File: config.mk
export PLATFORM = ihp-sg13g2
export DESIGN_NAME = async_fifo
export DESIGN_NICKNAME = d
export VERILOG_FILES = /design/src/rtl/async_fifo_pkg.sv /design/src/rtl/async_fifo_sync_2ff.sv /design/src/rtl/async_fifo.sv
export SDC_FILE = /design/constraint.sdc
export NUM_CORES = 1
export LEC_CHECK = 0
export BUFFER_PORTS_ARGS = -buffer_cell sg13g2_buf_2
export CAP_MARGIN = 30
export CORE_ASPECT_RATIO = 0.6
export CORE_MARGIN = 25
export CORE_UTILIZATION = 50
export CTS_CLUSTER_DIAMETER = 60
export DETAILED_ROUTE_END_ITERATION = 16
export MAX_ROUTING_LAYER = Metal4
export PLACE_DENSITY = 0.7
export SLEW_MARGIN = 0
export SYNTH_ARGS = -nofsm -noshare
export SYNTH_HDL_FRONTEND = slang
export SYNTH_SLANG_ARGS = --single-unit
File: constraint.sdc
create_clock -name wclk -period 3.2 [get_ports wclk]
set_clock_uncertainty 0.2 [all_clocks]
set_input_delay 0.64 -clock wclk [delete_from_list [all_inputs] [get_ports wclk]]
set_output_delay 0.64 -clock wclk [all_outputs]
set_load 0.03 [all_outputs]
File: src/rtl/async_fifo_pkg.sv
// Shared defaults and pointer encoding helpers for the FIFO.
package async_fifo_pkg;

   localparam int WIDTH_DEF  = 4;
   localparam int ADDR_W_DEF = 3;

   // Callers cast the result back to their own pointer width.
   function automatic logic [31:0] bin2gray(input logic [31:0] bin);
      return bin ^ (bin >> 1);
   endfunction

endpackage

File: src/rtl/async_fifo_sync_2ff.sv
// Two-flop synchronizer carrying a Gray pointer across to the other side.
module sync_2ff #(
   parameter int W = 4
) (
   input  logic         clk,
   input  logic         rst,
   input  logic [W-1:0] d,
   output logic [W-1:0] q
);

   logic [W-1:0] meta_q;
   logic [W-1:0] sync_q;

   always_ff @(posedge clk or posedge rst) begin
      if (rst) begin
         meta_q <= '0;
         sync_q <= '0;
      end else begin
         meta_q <= d;
         sync_q <= meta_q;
      end
   end

   assign q = sync_q;

endmodule

File: src/rtl/async_fifo.sv
// Gray-pointer FIFO with 2-flop pointer synchronizers; flags are pessimistic
// so the FIFO never overflows or underflows.
module async_fifo
   import async_fifo_pkg::*;
#(
   parameter int WIDTH  = WIDTH_DEF,
   parameter int ADDR_W = ADDR_W_DEF
) (
   input  logic             wclk,
   input  logic             wreset,
   input  logic [WIDTH-1:0] wdata,
   input  logic             wen,
   input  logic             ren,
   output logic [WIDTH-1:0] rdata,
   output logic             full,
   output logic             empty
);

   localparam int PW    = ADDR_W + 1;
   localparam int DEPTH = 1 << ADDR_W;

   logic [WIDTH-1:0] mem_q [DEPTH];

   logic [PW-1:0]    wptr_q, wptr_d, wgray_q, wgray_d;
   logic [PW-1:0]    rptr_q, rptr_d, rgray_q, rgray_d;
   logic [PW-1:0]    rq2_wgray, wq2_rgray;
   logic [WIDTH-1:0] rdata_q, rdata_d;
   logic             wr_acc, rd_acc;

   // Flags depend only on registered pointers, never on wen/ren.
   assign empty = (rgray_q == rq2_wgray);
   assign full  = (wgray_q == {~wq2_rgray[PW-1:PW-2], wq2_rgray[PW-3:0]});

   always_comb begin
      wr_acc  = wen && !full;
      rd_acc  = ren && !empty;
      wptr_d  = wptr_q + PW'(wr_acc);
      rptr_d  = rptr_q + PW'(rd_acc);
      wgray_d = PW'(bin2gray(32'(wptr_d)));
      rgray_d = PW'(bin2gray(32'(rptr_d)));
      rdata_d = rd_acc ? mem_q[rptr_q[ADDR_W-1:0]] : rdata_q;
   end

   always_ff @(posedge wclk or posedge wreset) begin
      if (wreset) begin
         wptr_q  <= '0;
         wgray_q <= '0;
         rptr_q  <= '0;
         rgray_q <= '0;
         rdata_q <= '0;
      end else begin
         wptr_q  <= wptr_d;
         wgray_q <= wgray_d;
         rptr_q  <= rptr_d;
         rgray_q <= rgray_d;
         rdata_q <= rdata_d;
      end
   end

   always_ff @(posedge wclk) begin
      if (wr_acc) mem_q[wptr_q[ADDR_W-1:0]] <= wdata;
   end

   sync_2ff #(.W(PW)) u_sync_w2r (
      .clk (wclk),
      .rst (wreset),
      .d   (wgray_q),
      .q   (rq2_wgray)
   );

   sync_2ff #(.W(PW)) u_sync_r2w (
      .clk (wclk),
      .rst (wreset),
      .d   (rgray_q),
      .q   (wq2_rgray)
   );

   assign rdata = rdata_q;

endmodule

Word-level counts from Yosys, hierarchy flattened
Memories as Yosys holds them, arrays and structs flattened. A register that Yosys moved wholly into a read port is not among the register bits. Cells that the tools add are included.

Input bits: 8. Output and inout port bits: 6. RAM bits: 32. Flip-flop bits (word level): 32. Memories: 1. Word-level logic and storage cells: 22.

Eq/ne operators: 2. Mux-type cells: 2. $add $sub $neg: 2. Reductions and logical operators: 4. Bitwise logic cells: 3.

Memory list: mem_q (words 8, bits a word 4, rd ports 1, clocked after memory_dff 1, write ports 1, RTL line async_fifo.sv:22) `logic [WIDTH-1:0] mem_q [DEPTH];`.

Operators by type and width (number): $add 4x1->4 (2); $eq 4x4->1 (2); $xor 4x3->4 (2); $logic_and 1x1->1 (2); $logic_not 1->1 (2); $mux 1 (2); $not 2->2 (1).

Logic depth before layout (Yosys ltp)
Depth in word-level cells: 6. Depth in mapped cells: 6. Depth with buffers taken out: 5.

Modules after synthesis
A second synthesis with hierarchy kept.

Cells, all modules: 181. Area, all modules: 5047.7 um^2.

By module, submodules not included: async_fifo (cells an instance 163, area each 4249.3 um^2, sequential area each 2449.4 um^2, instances 1); sync_2ff (cells an instance 9, area each 399.2 um^2, sequential area each 391.9 um^2, instances 2).

Worst setup path after synthesis
OpenSTA, ideal clock, no wires.

Path kind: input-to-reg. Start: input port wen. End: memory mem_q[0][0] (netlist bit). Data arrival time: 1.215 ns. Setup time: 0.122 ns. Stages on the path: 4. Buffers on the path: 0. Setup slack: 1.663 ns. Data required time: 2.878 ns. Cells stage by stage: nor2b_1 -> inv_1 -> nor4_2 -> mux2_1.

Longest elaborated chain between the ends: 3.

Ends and longest elaborated chain: start, declared (RTL line async_fifo.sv:12) `input logic wen,`; $logic_and 1x1->1 (RTL line async_fifo.sv:35) `wr_acc = wen && !full;`; $mux 1 (RTL line async_fifo.sv:61) `if (wr_acc) mem_q[wptr_q[ADDR_W-1:0]] <= wdata;`; $mux 1 (implied by the code) (RTL line async_fifo.sv:61); end, declared (RTL line async_fifo.sv:22).

No other way between the ends.

Worst setup path after layout
Start: register rgray_q[3]. End: output port empty.

Longest elaborated chain between the ends: 1.

Ends and longest elaborated chain: start, declared (RTL line async_fifo.sv:25) `logic [PW-1:0] rptr_q, rptr_d, rgray_q, rgray_d;`; start signal, assigned (RTL line async_fifo.sv:55) `rgray_q <= rgray_d;`; $eq 4x4->1 (RTL line async_fifo.sv:31) `assign empty = (rgray_q == rq2_wgray);`; end, declared (RTL line async_fifo.sv:16) `output logic empty`.

No other way between the ends.

==> results_tabular.tex <==
\begin{tabular}{lr}
\hline
Metric & Value \\
\hline
\multicolumn{2}{l}{\textbf{Placement}} \\
\quad DP Area & 5371 um\^{}2 \\
\quad GP Congestion & 0.5544 \\
\quad Hpwl dp & 5171 um \\
\quad Count of port buffers added during placement & 13 \\
\multicolumn{2}{l}{\textbf{Routing}} \\
\quad Total number of vias & 1,513 \\
\quad Iteration-0 DRC Markers & 72 \\
\quad Antenna-violating nets left & 0 \\
\quad Routed via count divided by cell count & 5.731 \\
\quad Wire length per cell after detailed routing & 27.32 um \\
\quad Wire length reported by the detailed router & 7213 um \\
\quad Number of detailed-routing iterations run before antenna repair & 4 \\
\quad DRC violation count after routing & 0 \\
\multicolumn{2}{l}{\textbf{Timing}} \\
\quad Slew @ Worst Pin & 0.4847 ns \\
\quad Max-slew headroom & 80.67\% \\
\quad Fin crit period & 2.100 ns \\
\quad Achievable clock frequency & 476.3 MHz \\
\quad Unrepaired setup endpoints after global routing & false \\
\quad Worst hold margin & 0.01719 ns \\
\quad Setup-violating endpoint count in the final report & 0 \\
\quad Share of the clock period used by the worst path after layout & 65.61\% \\
\quad Number of slew-limit violations in the final report & 0 \\
\quad Number of max-fanout violations in the final report & 1 \\
\quad Final Hold Vio Count & 0 \\
\quad Setup TNS & 0 ns \\
\multicolumn{2}{l}{\textbf{Yosys}} \\
\quad Netlist area before placement & 5033 um\^{}2 \\
\quad Share of synthesized area occupied by flip-flops and latches & 64.24\% \\
\quad Post-synthesis cell count & 179 \\
\quad Average size of a mapped cell & 28.12 um\^{}2 \\
\quad Count of state elements after synthesis & 66 \\
\quad Synthesis Warnings & 1 \\
\quad Netlist cell types & 22 \\
\multicolumn{2}{l}{\textbf{Pwr}} \\
\quad Worst IR drop on VDD & 9.966 mV \\
\quad PwrDens & 552.1 nW/um\^{}2 \\
\quad Static leakage & 280.0 nW \\
\quad Overall power of the completed layout & 3.296 mW \\
\multicolumn{2}{l}{\textbf{Setup path}} \\
\quad Count of buffer and inverter cells on the critical path & 2 \\
\quad Endpoint arrival time on the critical path & 1.26 ns \\
\quad Crit path capture type & output port \\
\quad Highest-delay cell along the critical path & sg13g2\_nand4\_1 \\
\quad Peak per-stage delay on the critical path & 0.36 ns \\
\quad Kind of critical path & reg -> out \\
\quad CP required & 2.36 ns \\
\quad Setup crit start & rgray\_q[3] \\
\quad Largest fanout of any net on the critical path & 8 \\
\quad Top delay family on crit path & simple AND/OR/NAND/NOR gates \\
\quad Origin of the critical flop-to-flop path & wgray\_q[3] \\
\quad Cell Chain, Critical Path & xnor2\_1 > nand4\_1 > inv\_1 > buf\_2 \\
\quad Critical path startpoint category & flip-flop \\
\multicolumn{2}{l}{\textbf{CTS}} \\
\quad Resized cells post-CTS & 0 \\
\quad Inserted Clock Buffers & 17 \\
\quad Clock edge transition at the registers on the reported setup and hold paths & 0.03 ns \\
\quad Maximum number of buffers from clock root to sink & 2 \\
\quad Clock tree from TritonCTS & done \\
\quad Number of clock sinks seen by CTS & 66 \\
\quad H-tree depth & 4 \\
\quad Latest clock arrival within the worst-skew pair & 0.33 ns \\
\quad Root buffer cell & sg13g2\_buf\_4 \\
\multicolumn{2}{l}{\textbf{Cells and area}} \\
\quad N\_diodes & 0 \\
\quad Ratio of cells with drive above 1 in the final layout & 14.02\% \\
\quad P\&R area growth vs syn & 18.60\% \\
\quad Layout Nets & 260 \\
\quad Fill cells & 452 \\
\quad Post-layout util & 61.38\% \\
\quad Area of all placed cells without fillers & 5969 um\^{}2 \\
\multicolumn{2}{l}{\textbf{Global routing}} \\
\quad GR peak layer & Metal2 \\
\quad First-pass GRT wire length & 11,580 um \\
\quad Number of global-route vias before repair & 1,728 \\
\quad Metal3 demand-to-capacity share in global routing & 9.150\% \\
\quad Largest net degree at the start of global routing & 17 \\
\quad Total global-route track usage & 6.606\% \\
\quad Total global routing overflow & 0 \\
\quad Global routing Metal4 resource utilization & 0\% \\
\quad Number of antenna violations at the first check in global routing & 0 \\
\quad Grt Metal2 use & 9.902\% \\
\multicolumn{2}{l}{\textbf{Floorplanning}} \\
\quad Tap cell count & 0 \\
\quad Row cnt & 20 \\
\quad Effective utilization at floorplan & 51.75\% \\
\quad Height of the chip & 127.7 um \\
\quad I/O pin count & 14 \\
\quad Area of the core region & 9725 um\^{}2 \\
\quad Area of the die & 22,930 um\^{}2 \\
\quad Die X-Extent & 179.5 um \\
\multicolumn{2}{l}{\textbf{Hold path}} \\
\quad Hold Crit Class & reg -> reg \\
\quad Launch point of the worst hold path & wgray\_q[0] \\
\multicolumn{2}{l}{\textbf{Status}} \\
\quad Violated checks & max-fanout violations \\
\quad Outcome & finished with violations \\
\multicolumn{2}{l}{\textbf{Flow run}} \\
\quad \# Max-Cap Violations & 0 \\
\hline
\end{tabular}
cell usage after synthesis:
cell type	n	area (um^2)
sg13g2_nand2_1	5	36.29
sg13g2_buf_2	3	27.22
sg13g2_and4_1	1	14.52
sg13g2_inv_8	1	18.14
sg13g2_inv_1	5	27.22
sg13g2_buf_8	1	23.59
sg13g2_nor4_2	5	108.9
sg13g2_mux2_1	40	725.8
sg13g2_tiehi	1	7.258
sg13g2_nand3_1	1	9.072
sg13g2_mux4_1	8	304.8
sg13g2_nor2_1	2	14.52
sg13g2_a21oi_1	7	63.50
sg13g2_nand2b_1	1	9.072
sg13g2_xor2_1	4	58.06
sg13g2_nand4_1	4	43.55
sg13g2_and3_1	1	12.70
sg13g2_and2_1	2	18.14
sg13g2_xnor2_1	17	246.8
sg13g2_dfrbpq_1	66	3233
sg13g2_buf_1	3	21.77
sg13g2_nor2b_1	1	9.072
stage by stage:
step | cells | setup WS, ns
2_1_floorplan | 210 | 1.563
3_3_place_gp | 225 | 1.358
3_5_place_dp | 225 | 1.366
4_1_cts | 264 | 1.094
5_1_grt | 264 | 0.9566
6_report | 264 | 1.100
layout make-up:
cell class / count / area (um^2) / area share [%]
clock buffers: 17 / 391.9 / 6.565
flip-flops and latches: 66 / 3233 / 54.16
clock inverters: 14 / 76.20 / 1.277
inverters: 6 / 45.36 / 0.7599
tie cells: 32 / 232.2 / 3.891
repair buffers: 30 / 315.7 / 5.289
multi-input cells: 99 / 1675 / 28.05
layer usage:
metal | wire (um) | share of wire [%]
Metal4 | 34 | 0.47
Metal3 | 3846 | 53
Metal5 | 0 | 0
Metal2 | 3332 | 46
registers in the layout, indices dropped and copies added, names as in the netlist:
name and flops:
wgray_q 4, rdata 4, rgray_q 4, rptr_q 3
wptr_q 3, u_sync_r2w.q 4, u_sync_w2r.meta_q 4, u_sync_r2w.meta_q 4
mem_q 32, u_sync_w2r.q 4
logic make-up (layout without fill, tap and decap cells):
| group | after synthesis | after routing | synth area share (%) |
|---|---|---|---|
| buffers and inverters | 13 | 67 | 2.343 |
| and+or+nand+nor | 23 | 23 | 5.479 |
| xor gates and xnor gates | 21 | 21 | 6.056 |
| AOI/OAI and AO/OA | 7 | 7 | 1.262 |
| DFF | 66 | 66 | 64.24 |
| other | 1 | 32 | 0.1442 |
| muxes | 48 | 48 | 20.48 |
cells in the final DEF (no fill, tap or decap):
cell,instances
sg13g2_buf_4,1
sg13g2_mux2_1,40
sg13g2_nand2_1,5
sg13g2_buf_2,14
sg13g2_nand3_1,1
sg13g2_nor2_1,2
sg13g2_mux4_1,8
sg13g2_xor2_1,4
sg13g2_and3_1,1
sg13g2_xnor2_1,17
sg13g2_and4_1,1
sg13g2_nor4_2,5
sg13g2_nor2b_1,1
sg13g2_and2_1,2
sg13g2_inv_8,1
sg13g2_nand2b_1,1
sg13g2_dlygate4sd3_1,8
sg13g2_inv_1,19
sg13g2_buf_1,8
sg13g2_tiehi,32
sg13g2_nand4_1,4
sg13g2_dfrbpq_1,66
sg13g2_a21oi_1,7
sg13g2_buf_8,16
worst paths after layout:
check,to,slack [ns],depth (start not counted)
max reg2reg,mem_q[5][0],1.55,5
max in group asynchronous,rdata[3],1.71,5
min reg2reg,u_sync_w2r.meta_q[0],0.02,0
min in group asynchronous,wptr_q[1],0.47,2
min,u_sync_w2r.meta_q[0],0.02,0
max,empty,1.10,4
where the power goes:
part	total [mW]	switching [mW]	internal (mW)
Sequential	1.87	0.177	1.70
Clock	0.627	0.238	0.389
Combinational	0.796	0.306	0.491
Total	3.30	0.720	2.58
repair_timing:
item	in CTS	in global routing
hold buffers	8	0
hold endpoints to repair	8	0
setup buffers	0	0
Power figures use the tool's default switching activity.
